===== config.mk =====
export PLATFORM = ihp-sg13g2
export DESIGN_NAME = com_fifo_ctrl_flat
export DESIGN_NICKNAME = d
export VERILOG_FILES = /design/src/rtl/com_fifo_ctrl_pkg.sv /design/src/rtl/com_fifo_ctrl_if.sv /design/src/rtl/com_fifo_ctrl_sync_fifo.sv /design/src/rtl/com_fifo_ctrl.sv /design/src/flat_wrapper.sv
export SDC_FILE = /design/constraint.sdc
export NUM_CORES = 1
export LEC_CHECK = 0
export BUFFER_PORTS_ARGS = -buffer_cell sg13g2_buf_2
export CAP_MARGIN = 20
export CORE_UTILIZATION = 40
export CTS_BUF_LIST = sg13g2_buf_2 sg13g2_buf_4 sg13g2_buf_8
export CTS_CLUSTER_DIAMETER = 100
export DETAILED_ROUTE_END_ITERATION = 16
export PLACE_DENSITY = 0.63
export SLEW_MARGIN = 0
export SYNTH_ARGS = -nofsm -noshare
export SYNTH_HDL_FRONTEND = slang
export SYNTH_SLANG_ARGS = --single-unit

===== constraint.sdc =====
create_clock -name clk -period 2.4 [get_ports clk]
set_input_delay 0.12 -clock clk [delete_from_list [all_inputs] [get_ports clk]]
set_output_delay 0.12 -clock clk [all_outputs]
set_load 0.01 [all_outputs]

===== src/rtl/com_fifo_ctrl_pkg.sv =====
// com_fifo_ctrl_pkg: register offsets, STAT bit positions and TX FSM states
package com_fifo_ctrl_pkg;
  typedef enum logic [1:0] {REG_DATA, REG_STAT, REG_IER, REG_COUNT} reg_e;
  localparam int STAT_RX_VALID = 0;
  localparam int STAT_RX_FULL = 1;
  localparam int STAT_TX_EMPTY = 2;
  localparam int STAT_TX_FULL = 3;
  localparam int STAT_OVERRUN = 4;
  typedef enum logic [1:0] {IDLE, START, WAIT_HI, WAIT_LO} tx_state_e;
endpackage


===== src/rtl/com_fifo_ctrl_if.sv =====
// com_fifo_ctrl_if: device-bus request/response plus UART PHY handshake
interface com_fifo_ctrl_if;
  logic enable;
  logic read_enable;
  logic [1:0] addr;
  logic [31:0] data_save;
  logic [31:0] data_load;
  logic busy;
  logic intr;
  logic rxd_ready;
  logic [7:0] rxd_data;
  logic txd_busy;
  logic txd_start;
  logic [7:0] txd_data;
  modport slave (
    input enable, read_enable, addr, data_save, rxd_ready, rxd_data, txd_busy,
    output data_load, busy, intr, txd_start, txd_data
  );
  modport master (
    output enable, read_enable, addr, data_save, rxd_ready, rxd_data, txd_busy,
    input data_load, busy, intr, txd_start, txd_data
  );
endinterface


===== src/rtl/com_fifo_ctrl_sync_fifo.sv =====
// sync_fifo: single-clock FIFO; push while full is accepted only alongside a pop
module sync_fifo #(
  parameter int WIDTH = 8,
  parameter int DEPTH_LOG2 = 4
) (
  input  logic clk,
  input  logic rst,
  input  logic push,
  input  logic pop,
  input  logic [WIDTH-1:0] din,
  output logic [WIDTH-1:0] head,
  output logic full,
  output logic empty,
  output logic [DEPTH_LOG2:0] count
);
  logic [WIDTH-1:0] mem [2**DEPTH_LOG2];
  logic [DEPTH_LOG2-1:0] wr_ptr, rd_ptr;
  logic do_push, do_pop;
  assign do_pop = pop & ~empty;
  assign do_push = push & (~full | do_pop);
  assign empty = count == '0;
  assign full = count[DEPTH_LOG2];
  assign head = mem[rd_ptr];
  always_ff @(posedge clk)
    if (do_push) mem[wr_ptr] <= din;
  always_ff @(posedge clk or posedge rst)
    if (rst) begin
      wr_ptr <= '0;
      rd_ptr <= '0;
      count <= '0;
    end else begin
      wr_ptr <= wr_ptr + DEPTH_LOG2'(do_push);
      rd_ptr <= rd_ptr + DEPTH_LOG2'(do_pop);
      count <= count + (DEPTH_LOG2+1)'(do_push) - (DEPTH_LOG2+1)'(do_pop);
    end
endmodule


===== src/rtl/com_fifo_ctrl.sv =====
// com_fifo_ctrl: UART bus responder with RX/TX FIFOs, status, interrupt and TX launcher
module com_fifo_ctrl
  import com_fifo_ctrl_pkg::*;
#(
  parameter int DEPTH_LOG2 = 4
) (
  input logic clk,
  input logic rst,
  com_fifo_ctrl_if.slave bus
);
  logic [7:0] rx_head, tx_head, txd_data_r;
  logic rx_full, rx_empty, tx_full, tx_empty;
  logic [DEPTH_LOG2:0] rx_count, tx_count;
  logic wr_data, busy, acc, rd, wr, rx_pop, tx_pop, tx_push;
  logic [1:0] ier;
  logic overrun, txd_start_r, intr_r;
  logic [31:0] stat, count_word;
  logic unused;
  reg_e sel;
  tx_state_e state, state_n;
  assign sel = reg_e'(bus.addr);
  assign tx_pop = state == IDLE & ~tx_empty & ~bus.txd_busy;
  assign wr_data = bus.enable & ~bus.read_enable & sel == REG_DATA;
  // a launch in the same cycle frees a slot, so a full FIFO need not stall
  assign busy = wr_data & tx_full & ~tx_pop;
  assign acc = bus.enable & ~busy;
  assign rd = acc & bus.read_enable;
  assign wr = acc & ~bus.read_enable;
  assign rx_pop = rd & sel == REG_DATA;
  assign tx_push = wr & sel == REG_DATA;
  assign unused = ^bus.data_save[31:8];
  sync_fifo #(.WIDTH(8), .DEPTH_LOG2(DEPTH_LOG2)) u_rx (
    .clk(clk), .rst(rst), .push(bus.rxd_ready), .pop(rx_pop), .din(bus.rxd_data),
    .head(rx_head), .full(rx_full), .empty(rx_empty), .count(rx_count)
  );
  sync_fifo #(.WIDTH(8), .DEPTH_LOG2(DEPTH_LOG2)) u_tx (
    .clk(clk), .rst(rst), .push(tx_push), .pop(tx_pop), .din(bus.data_save[7:0]),
    .head(tx_head), .full(tx_full), .empty(tx_empty), .count(tx_count)
  );
  always_comb begin
    stat = '0;
    stat[STAT_RX_VALID] = ~rx_empty;
    stat[STAT_RX_FULL] = rx_full;
    stat[STAT_TX_EMPTY] = tx_empty;
    stat[STAT_TX_FULL] = tx_full;
    stat[STAT_OVERRUN] = overrun;
    count_word = {16'(rx_count), 16'(tx_count)};
    bus.data_load = ~rd ? 32'h0 :
                    sel == REG_DATA ? {24'h0, rx_empty ? 8'h00 : rx_head} :
                    sel == REG_STAT ? stat :
                    sel == REG_IER ? {30'h0, ier} : count_word;
  end
  always_comb begin
    state_n = state;
    state_n = state == IDLE ? (tx_pop ? START : IDLE) :
              state == START ? WAIT_HI :
              state == WAIT_HI ? (bus.txd_busy ? WAIT_LO : WAIT_HI) :
              (bus.txd_busy ? WAIT_LO : IDLE);
  end
  always_ff @(posedge clk or posedge rst)
    if (rst) state <= IDLE;
    else state <= state_n;
  always_ff @(posedge clk or posedge rst)
    if (rst) begin
      ier <= '0;
      overrun <= 1'b0;
      txd_start_r <= 1'b0;
      txd_data_r <= '0;
      intr_r <= 1'b0;
    end else begin
      ier <= (wr & sel == REG_IER) ? bus.data_save[1:0] : ier;
      // a fresh overrun beats the clear-on-read of STAT
      overrun <= (bus.rxd_ready & rx_full & ~rx_pop) | (overrun & ~(rd & sel == REG_STAT));
      txd_start_r <= tx_pop;
      txd_data_r <= tx_pop ? tx_head : txd_data_r;
      intr_r <= (ier[0] & ~rx_empty) | (ier[1] & tx_empty & state == IDLE);
    end
  assign bus.busy = busy;
  assign bus.txd_start = txd_start_r;
  assign bus.txd_data = txd_data_r;
  assign bus.intr = intr_r;
endmodule


===== src/flat_wrapper.sv =====
// flat-port wrapper written by rule: the top's interface ports become plain ports
module com_fifo_ctrl_flat import com_fifo_ctrl_pkg::*;
#(
  parameter int DEPTH_LOG2 = 4
)
  (clk, rst, bus_enable, bus_read_enable, bus_addr, bus_data_save, bus_rxd_ready, bus_rxd_data, bus_txd_busy, bus_data_load, bus_busy, bus_intr, bus_txd_start, bus_txd_data);
  com_fifo_ctrl_if bus_i ();
  input logic clk;
  input logic rst;
  input wire logic [$bits(bus_i.enable)-1:0] bus_enable;
  input wire logic [$bits(bus_i.read_enable)-1:0] bus_read_enable;
  input wire logic [$bits(bus_i.addr)-1:0] bus_addr;
  input wire logic [$bits(bus_i.data_save)-1:0] bus_data_save;
  input wire logic [$bits(bus_i.rxd_ready)-1:0] bus_rxd_ready;
  input wire logic [$bits(bus_i.rxd_data)-1:0] bus_rxd_data;
  input wire logic [$bits(bus_i.txd_busy)-1:0] bus_txd_busy;
  output wire logic [$bits(bus_i.data_load)-1:0] bus_data_load;
  output wire logic [$bits(bus_i.busy)-1:0] bus_busy;
  output wire logic [$bits(bus_i.intr)-1:0] bus_intr;
  output wire logic [$bits(bus_i.txd_start)-1:0] bus_txd_start;
  output wire logic [$bits(bus_i.txd_data)-1:0] bus_txd_data;
  assign bus_i.enable = bus_enable;
  assign bus_i.read_enable = bus_read_enable;
  assign bus_i.addr = bus_addr;
  assign bus_i.data_save = bus_data_save;
  assign bus_i.rxd_ready = bus_rxd_ready;
  assign bus_i.rxd_data = bus_rxd_data;
  assign bus_i.txd_busy = bus_txd_busy;
  assign bus_data_load = bus_i.data_load;
  assign bus_busy = bus_i.busy;
  assign bus_intr = bus_i.intr;
  assign bus_txd_start = bus_i.txd_start;
  assign bus_txd_data = bus_i.txd_data;
  com_fifo_ctrl #(.DEPTH_LOG2(DEPTH_LOG2)) u_core (.clk(clk), .rst(rst), .bus(bus_i));
endmodule

==> impl_metrics.tcl, run 1 <==
set metrics [dict create \
    cell_at_the_slowest_stage_of_the_critical_path "sg13g2_dfrbpq_1" \
    power-per-cell-area_nw_per_um2 500 \
    flip_flop_and_latch_area_sq_um 14500 \
    crit_path_max_incr_delay_ns 0.30 \
    final_hold_viol_count 0 \
    cts_tree "built" \
    clk_pin_slew_worst_paths_ns 0.03 \
    total_wire_length_after_detailed_routing_microns 42800 \
    antenna_found_initial 0 \
    finish.cell_count_without_fillers 1341 \
    ys_seq_area_frac 0.567 \
    cts-buffers-inserted 47 \
    globalRoutemetal2Util 0.153 \
    synth_area_sq_um 25600 \
    insertion_delay_ns 0.29 \
    rows 66 \
    crit_chain "buf_1 > buf_1 > o21ai_1 > a221oi_1 > a21o_1 > buf_2" \
    ys_ff_latch 297 \
    synthCells 1001 \
    finish.utilization 0.458 \
    num_vias 8071 \
    synthTopCellsByArea "sg13g2_dfrbpq_1 57%, sg13g2_mux2_1 20%, sg13g2_mux4_1 11%" \
    floorplan.die.height_microns 288 \
    boundary_pins 91 \
    num-fill-cells 3477 \
    rsz0062_at_grt "no" \
    io_buffer_count 47 \
    grt.busiest_layer "Metal2" \
    detailedPlace.worstSlack_ns 0.444 \
    first_pass_grt_wire_length_microns 65200 \
    cts.root.buffer_cell "sg13g2_buf_8" \
    detail_route.iter0.violations 363 \
    design.die.area_sq_um 83100 \
    global_routing_usage_summed_across_all_routing_layers 0.0674 \
    final.setup.worst_slack_ns 0.540 \
    multi_input_comb_area_sq_um 9830 \
    max_clock_freq_ghz 0.538 \
    fanout_violations 0 \
    drt_drc_violations_left 0 \
    wire_length_per_cell_after_detailed_routing_microns 31.9 \
    synth_top_area_frac 0.567 \
    worst_ir_drop_vdd_mv 6.48 \
    postCtsSetupRepairBufs 0 \
    fp.coreArea_sq_um 63000 \
    tightest_slew_ns 0.485 \
    total_leakage_power_nw 2310 \
    outcome "complete, no violations" \
    global_route.usage.metal4 0 \
    cts.path.max_buffers 3 \
    timing.critical_path.from_type "flip-flop" \
    crit_type "flip-flop to output port" \
    final.hold.worst_slack_ns 0.0344 \
    antenna_violating_nets_post_route 0 \
    fin_crit_sh 0.775 \
    layout.cells.most_common "sg13g2_dfrbpq_1" \
    drt_first_pass_iters 4 \
    groute.layer.metal3.usage 0.119 \
    arrival_ns 1.74 \
    drt-vias-per-instance 6.02 \
    tap_cells 0 \
    globalRoute.totalOverflow 0 \
    timing.max_cap.violations 0 \
    finalSetupViolCount 0 \
    place_hpwl_microns 31100 \
    starting_utilization_of_the_core_area 0.407 \
    final_max_slew_viol_count 0 \
    antenna-diode-count 0 \
    final_period_minus_worst_setup_slack_ns 1.86 \
    timing.critical_path.to_type "output port" \
    post-place-cells 1286 \
    timing.critical_path.fanout_max 7 \
    worst-endpoint-required_ns 2.28 \
    hold_class "primary input to flip-flop" \
    timing.setup.tns_ns 0 \
    syn2layout_area_growth_pct 12.5 \
    place.gp.congestion 0.485 \
    total_of_warnings_raised_by_yosys 1 \
    synth_area_leader_cell "sg13g2_dfrbpq_1" \
    critPathMostFrequentCell "sg13g2_buf_1" \
    synth.lib_cells_used.distinct 37 \
    maximum_number_of_pins_on_one_net_before_global_route_repair 9 \
    drive_gt1_frac 0.0850 \
    mostFrequentLayoutCells "297 x sg13g2_dfrbpq_1, 279 x sg13g2_mux2_1, 256 x sg13g2_tiehi" \
    chipWidth_microns 288 \
    maxSlewHeadroom 0.806 \
    syn_avg_cell_area_sq_um 25.6 \
    htree_num_levels 3 \
    grt_pass1_vias 8819 \
    fin_nets 1387 \
    cts.sinks 297 \
    finClkSkew_ns 0.0135 \
]
[cells in the mapped netlist]
cell	instances
sg13g2_a21o_1	6
sg13g2_a21oi_1	10
sg13g2_a221oi_1	6
sg13g2_a22oi_1	4
sg13g2_and2_1	10
sg13g2_and3_1	1
sg13g2_and4_1	1
sg13g2_buf_1	95
sg13g2_buf_16	1
sg13g2_buf_2	15
sg13g2_buf_4	20
sg13g2_buf_8	1
sg13g2_dfrbpq_1	297
sg13g2_inv_1	12
sg13g2_mux2_1	279
sg13g2_mux4_1	71
sg13g2_nand2_1	31
sg13g2_nand2_2	1
sg13g2_nand2b_1	14
sg13g2_nand3_1	18
sg13g2_nand3b_1	2
sg13g2_nand4_1	9
sg13g2_nor2_1	17
sg13g2_nor2_2	2
sg13g2_nor2b_1	10
sg13g2_nor3_1	5
sg13g2_nor3_2	1
sg13g2_nor4_1	2
sg13g2_nor4_2	1
sg13g2_o21ai_1	21
sg13g2_or2_1	9
sg13g2_or3_1	3
sg13g2_or4_1	1
sg13g2_tiehi	1
sg13g2_tielo	1
sg13g2_xnor2_1	15
sg13g2_xor2_1	8
[registers in the layout (all words and copies together) (netlist names), 4 cells and up]
name                 flops
u_core.u_tx.wr_ptr       4
u_core.u_tx.mem        128
u_core.u_rx.wr_ptr       4
u_core.u_rx.rd_ptr       4
u_core.u_rx.mem        128
u_core.bus.txd_data      8
u_core.u_rx.count        5
u_core.u_tx.rd_ptr       4
u_core.u_tx.count        5
[final timing paths]
path                       slack (ns)                     end                   from  cells past startpoint
max reg2reg                      0.55   u_core.u_tx.mem[2][6]        u_core.state[1]                      7
min                              0.03   u_core.u_tx.mem[1][2]       bus_data_save[2]                      2
max in group asynchronous        1.67  u_core.bus.txd_data[7]                    rst                      4
min reg2reg                      0.30    u_core.u_rx.count[3]   u_core.u_rx.count[3]                      1
max                              0.54        bus_data_load[3]  u_core.u_rx.rd_ptr[0]                      6
min in group asynchronous        0.19          u_core.overrun                    rst                      2
[layer usage]
metal | vias to the layer above | wire (microns)
Metal2 | 3706 | 21300
Metal4 | 0 | 544
Metal3 | 90 | 20900
Metal1 | 4275 | -
Metal5 | - | 0
[where the power goes]
part	switching, mW	total (mW)	internal, mW
Combinational	1.11	3.12	2.01
Sequential	0.474	8.53	8.06
Clock	1.26	2.77	1.51
[metrics by stage]
step / total power [mW] / instance area [sq um]
after floorplan: 11.1 / 27600
after global placement: 11.7 / 27600
after detailed placement: 11.7 / 27600
after CTS: 14.5 / 28800
after global routing: 14.9 / 28800
final: 14.4 / 28800
[critical path, delay by kind of cell (launching register included)]
family	cells	cell delay, ns
AOI/OAI and AO/OA	3	0.52
buffers and inverters	3	0.64
DFF	1	0.30
[layout make-up]
cell class	instances	share of cell area
clock buffers	49	0.0401
multi-input cells	558	0.341
repair buffers	148	0.0422
flip-flops and latches	297	0.504
tie cells	275	0.0692
inverters	12	0.00226
clock inverters	2	0.000818
[timing repair]
item	CTS	global route
resized for setup	0	0
hold buffers	2	2
endpoints found under the hold margin	2	3
[logic make-up after synthesis]
| family | count (synthesis) | share of synthesized area |
|---|---|---|
| compound gates | 47 | 0.0190 |
| xor+xnor | 23 | 0.0130 |
| buf+inv | 144 | 0.0487 |
| flops | 297 | 0.567 |
| mux | 350 | 0.303 |
| other cells | 2 | 0.000566 |
| simple gates | 138 | 0.0485 |
(Power assumes the default switching activity.)
==> run 2: changes to the inputs <==
==> constraint.sdc (replaced) <==
create_clock -name clk -period 1.9 [get_ports clk]
set_input_delay 0.095 -clock clk [delete_from_list [all_inputs] [get_ports clk]]
set_output_delay 0.095 -clock clk [all_outputs]
set_load 0.01 [all_outputs]
==> run 2 against run 1 <==
Against the previous run: combinational power increased by 28%; sequential share of layout area fell by 0.60 points; global-route usage hardly changed; critical endpoint is now bus_data_load[4]; largest power group unchanged.
==> impl_metrics.tcl, run 2 (same netlist as run 1, synthesis figures left out) <==
set metrics [dict create \
    drt-vias-per-instance 5.84 \
    multi_input_comb_area_sq_um 9830 \
    mostFrequentLayoutCells "297 x sg13g2_dfrbpq_1, 279 x sg13g2_mux2_1, 256 x sg13g2_tiehi" \
    timing.setup.tns_ns 0 \
    flip_flop_and_latch_area_sq_um 14500 \
    floorplan.die.height_microns 288 \
    cell_at_the_slowest_stage_of_the_critical_path "sg13g2_dfrbpq_1" \
    fanout_violations 0 \
    boundary_pins 91 \
    timing.critical_path.fanout_max 7 \
    wire_length_per_cell_after_detailed_routing_microns 31.3 \
    final_max_slew_viol_count 0 \
    cts.sinks 297 \
    detail_route.iter0.violations 283 \
    crit_type "flip-flop to output port" \
    drt_first_pass_iters 4 \
    chipWidth_microns 288 \
    worst_path_dominant_cell_family "buffers and inverters" \
    cts.root.buffer_cell "sg13g2_buf_8" \
    timing.critical_path.to_type "output port" \
    drive_gt1_frac 0.0862 \
    grt_pass1_vias 8960 \
    postCtsSetupRepairBufs 0 \
    antenna_found_initial 0 \
    syn2layout_area_growth_pct 13.8 \
    max_clock_freq_ghz 0.583 \
    cts_tree "built" \
    cts-buffers-inserted 47 \
    rows 66 \
    total_wire_length_after_detailed_routing_microns 42900 \
    tightest_slew_ns 0.454 \
    final_period_minus_worst_setup_slack_ns 1.71 \
    tap_cells 0 \
    fin_nets 1415 \
    power-per-cell-area_nw_per_um2 626 \
    clk_pin_slew_worst_paths_ns 0.03 \
    globalRoute.totalOverflow 0 \
    cts.path.max_buffers 3 \
    arrival_ns 1.62 \
    worst-endpoint-required_ns 1.80 \
    final_hold_viol_count 0 \
    design.die.area_sq_um 83100 \
    place.gp.congestion 0.485 \
    maximum_number_of_pins_on_one_net_before_global_route_repair 9 \
    critPathMostFrequentCell "sg13g2_buf_1" \
    timing.max_cap.violations 0 \
    post_cts_resized 0 \
    layout.cells.most_common "sg13g2_dfrbpq_1" \
    total_leakage_power_nw 2280 \
    drt_drc_violations_left 0 \
    fp.coreArea_sq_um 63000 \
    fin_crit_sh 0.902 \
    dpl_cell_area_sq_um 27800 \
    antenna_violating_nets_post_route 0 \
    starting_utilization_of_the_core_area 0.407 \
    maxSlewHeadroom 0.819 \
    io_buffer_count 47 \
    outcome "complete, no violations" \
    first_pass_grt_wire_length_microns 65300 \
    crit_chain "buf_1 > buf_1 > o21ai_1 > a221oi_1 > a21o_1 > buf_2" \
    global_routing_usage_summed_across_all_routing_layers 0.0674 \
    num-fill-cells 3516 \
    finalSetupViolCount 0 \
    rsz0062_at_grt "no" \
    insertion_delay_ns 0.29 \
    num_vias 7993 \
    timing.critical_path.from_type "flip-flop" \
    place_hpwl_microns 31900 \
    antenna-diode-count 0 \
    timing.critical_path.buf_inv 3 \
    fin_area_sq_um 29200 \
    hold_class "primary input to flip-flop" \
    finClkSkew_ns 0.00860 \
    crit_path_max_incr_delay_ns 0.31 \
    worst_ir_drop_vdd_mv 8.82 \
    htree_num_levels 3 \
]
-- run 2: cell count changes in the layout (fill, tap and decap cells not counted), sizes merged --
cell,delta
dlygate4sd3,+8
buf,+20
-- run 2: final timing paths --
check,from,end,slack [ns],depth (start not counted)
hold reg to reg,u_core.u_tx.wr_ptr[2],u_core.u_tx.wr_ptr[2],0.30,1
max in group asynchronous,rst,u_core.u_rx.wr_ptr[2],1.21,4
setup reg to reg,u_core.state[0],u_core.u_tx.mem[0][3],0.34,7
setup / recovery,u_core.u_rx.rd_ptr[0],bus_data_load[4],0.19,6
hold / removal,bus_rxd_data[7],u_core.u_rx.mem[9][7],0.04,2
min in group asynchronous,rst,u_core.ier[1],0.11,2
-- run 2: what timing repair did --
action,in CTS,in global routing
setup endpoints to repair,0,0
endpoints found under the hold margin,14,2
hold buffers,10,2
-- run 2: stage by stage --
stage               power, mW  instances  utilization  hold slack, ns  setup WS [ns]
global placement         14.8       1306        0.441           0.277          0.220
global route             18.9       1369        0.463         0.00805         0.0116
detailed placement       14.9       1306        0.441           0.289          0.198
floorplan                14.0       1274            -           0.229          0.605
finish                   18.3       1369        0.463          0.0429          0.185
CTS                      18.3       1367        0.463         0.00120          0.128
-- run 2: report_power, final --
part	switching (mW)	total [mW]	internal [mW]
logic	1.41	3.99	2.58
registers	0.606	10.8	10.2
clock network	1.56	3.48	1.91
-- run 2: metal layers --
| layer | wire length [microns] | GRT usage | vias up |
|---|---|---|---|
| Metal1 | - | - | 4343 |
| Metal2 | 21900 | 0.153 | 3616 |
| Metal3 | 20800 | 0.119 | 34 |
| Metal4 | 146 | 0 | 0 |
| Metal5 | 0 | 0 | - |
-- run 2: area by class of cell --
class | count | area share
clock inverters | 2 | 0.000808
flip-flops and latches | 297 | 0.499
multi-input cells | 558 | 0.337
tie cells | 275 | 0.0684
clock buffers | 49 | 0.0396
inverters | 12 | 0.00224
repair buffers | 176 | 0.0535
==> run 3: changes to the inputs <==
--- a/config.mk
+++ b/config.mk
@@ -11,6 +11,7 @@
 export CTS_BUF_LIST = sg13g2_buf_2 sg13g2_buf_4 sg13g2_buf_8
 export CTS_CLUSTER_DIAMETER = 100
 export DETAILED_ROUTE_END_ITERATION = 16
+export HOLD_SLACK_MARGIN = 0.06
 export PLACE_DENSITY = 0.63
 export SLEW_MARGIN = 0
 export SYNTH_ARGS = -nofsm -noshare
==> run 3 against run 2 <==
Against the previous run: clock skew about the same; via count increased by 0.98%; maximum frequency increased by 0.35%; global-route usage about the same; register-to-register slack about the same.
==> impl_metrics.tcl, run 3 (same netlist as run 1, synthesis figures left out) <==
set metrics [dict create \
    antenna_found_initial 0 \
    fp.coreArea_sq_um 63000 \
    fin_nets 1419 \
    total_wire_length_after_detailed_routing_microns 42800 \
    timing.max_cap.violations 0 \
    chipWidth_microns 288 \
    maximum_number_of_pins_on_one_net_before_global_route_repair 9 \
    outcome "complete, no violations" \
    groute.layer.metal3.usage 0.119 \
    htree_num_levels 3 \
    cts_tree "built" \
    final.setup.worst_slack_ns 0.191 \
    cell_at_the_slowest_stage_of_the_critical_path "sg13g2_dfrbpq_1" \
    final_max_slew_viol_count 0 \
    wl_metal2_microns 21700 \
    grt.busiest_layer "Metal2" \
    arrival_ns 1.61 \
    finish.utilization 0.464 \
    grt_pass1_vias 8993 \
    wl_metal3_microns 20800 \
    finalSetupViolCount 0 \
    timing.critical_path.to_type "output port" \
    detail_route.iter0.violations 279 \
    crit_chain "buf_1 > buf_1 > o21ai_1 > a221oi_1 > a21o_1 > buf_2" \
    mostFrequentLayoutCells "297 x sg13g2_dfrbpq_1, 279 x sg13g2_mux2_1, 256 x sg13g2_tiehi" \
    insertion_delay_ns 0.29 \
    cts.sinks 297 \
    timing.setup.tns_ns 0 \
    fin_crit_sh 0.899 \
    io_buffer_count 47 \
    starting_utilization_of_the_core_area 0.407 \
    crit_type "flip-flop to output port" \
    final_hold_viol_count 0 \
    worst-endpoint-required_ns 1.80 \
    wire_length_per_cell_after_detailed_routing_microns 31.2 \
    antenna_violating_nets_post_route 0 \
    timing.critical_path.from_type "flip-flop" \
    place.gp.congestion 0.485 \
    rsz0062_at_grt "no" \
    cts.path.max_buffers 3 \
    crit_path_max_incr_delay_ns 0.30 \
    fanout_violations 0 \
    num_vias 8071 \
    detailedPlace.worstSlack_ns 0.198 \
    finClkSkew_ns 0.00837 \
    critPathMostFrequentCell "sg13g2_buf_1" \
    global_routing_usage_summed_across_all_routing_layers 0.0674 \
    floorplan.die.height_microns 288 \
    design.die.area_sq_um 83100 \
    hold_class "primary input to flip-flop" \
    drt-vias-per-instance 5.88 \
    drt_drc_violations_left 0 \
    route.metal4.wl_microns 323 \
    max_clock_freq_ghz 0.585 \
    power-per-cell-area_nw_per_um2 624 \
    cts.root.buffer_cell "sg13g2_buf_8" \
    timing.critical_path.fanout_max 7 \
    post_cts_resized 0 \
    layout.cells.most_common "sg13g2_dfrbpq_1" \
    total_leakage_power_nw 2280 \
    syn2layout_area_growth_pct 14.1 \
    globalRoute.totalOverflow 0 \
    cts_hold_buffers 16 \
    fin_area_sq_um 29200 \
    clk_pin_slew_worst_paths_ns 0.03 \
    boundary_pins 91 \
    first_pass_grt_wire_length_microns 65400 \
    tightest_slew_ns 0.451 \
    postCtsSetupRepairBufs 0 \
    worst_ir_drop_vdd_mv 8.79 \
    final_period_minus_worst_setup_slack_ns 1.71 \
    final.hold.worst_slack_ns 0.102 \
    dpl_cell_area_sq_um 27800 \
    place_hpwl_microns 31900 \
    drt_first_pass_iters 4 \
    cts-buffers-inserted 47 \
    maxSlewHeadroom 0.820 \
    rows 66 \
    drive_gt1_frac 0.0859 \
    antenna-diode-count 0 \
    tap_cells 0 \
    global_route.usage.metal4 0 \
    globalRoutemetal2Util 0.153 \
]
run 3: cell count changes in the layout (fill, tap and decap cells not counted):
cell / delta
sg13g2_dlygate4sd3_1: +4
run 3: worst paths after layout:
path	from	end	slack, ns	cells after the start
setup reg to reg	u_core.state[0]	u_core.u_tx.mem[0][3]	0.35	7
hold / removal	bus_enable	u_core.overrun	0.10	4
max in group asynchronous	rst	u_core.u_rx.wr_ptr[2]	1.23	4
setup / recovery	u_core.u_rx.rd_ptr[0]	bus_data_load[3]	0.19	6
hold reg to reg	u_core.u_tx.wr_ptr[2]	u_core.u_tx.wr_ptr[2]	0.29	1
min in group asynchronous	rst	u_core.ier[1]	0.11	2
run 3: critical path: cells and delay by family (launching register included):
family | cells | cell delay, ns
AOI/OAI and AO/OA | 3 | 0.47
buffers and inverters | 3 | 0.56
DFF | 1 | 0.30
run 3: metal layers:
| layer | vias to the layer above | part of all wire |
|---|---|---|
| Metal5 | - | 0 |
| Metal4 | 0 | 0.0075 |
| Metal3 | 61 | 0.49 |
| Metal2 | 3660 | 0.51 |
| Metal1 | 4350 | - |
run 3: power by group:
group | switching, mW | internal (mW) | total [mW]
Combinational | 1.42 | 2.58 | 4.00
Sequential | 0.603 | 10.2 | 10.8
Clock | 1.56 | 1.91 | 3.47
Total | 3.58 | 14.7 | 18.3
run 3: area by class of cell:
cell class	count	area [sq um]
Timing Repair Buffer	180	1630
Multi-Input combinational cell	558	9830
Fill cell	3514	33700
Clock buffer	49	1160
Inverter	12	65.3
Sequential cell	297	14500
Clock inverter	2	23.6
Tie cell	275	2000
run 3: through the flow:
| step | instances | power, mW |
|---|---|---|
| final | 1373 | 18.3 |
| after global placement | 1306 | 14.8 |
| after detailed placement | 1306 | 14.9 |
| after global routing | 1373 | 18.9 |
| after floorplan | 1274 | 14.0 |
| after CTS | 1373 | 18.3 |
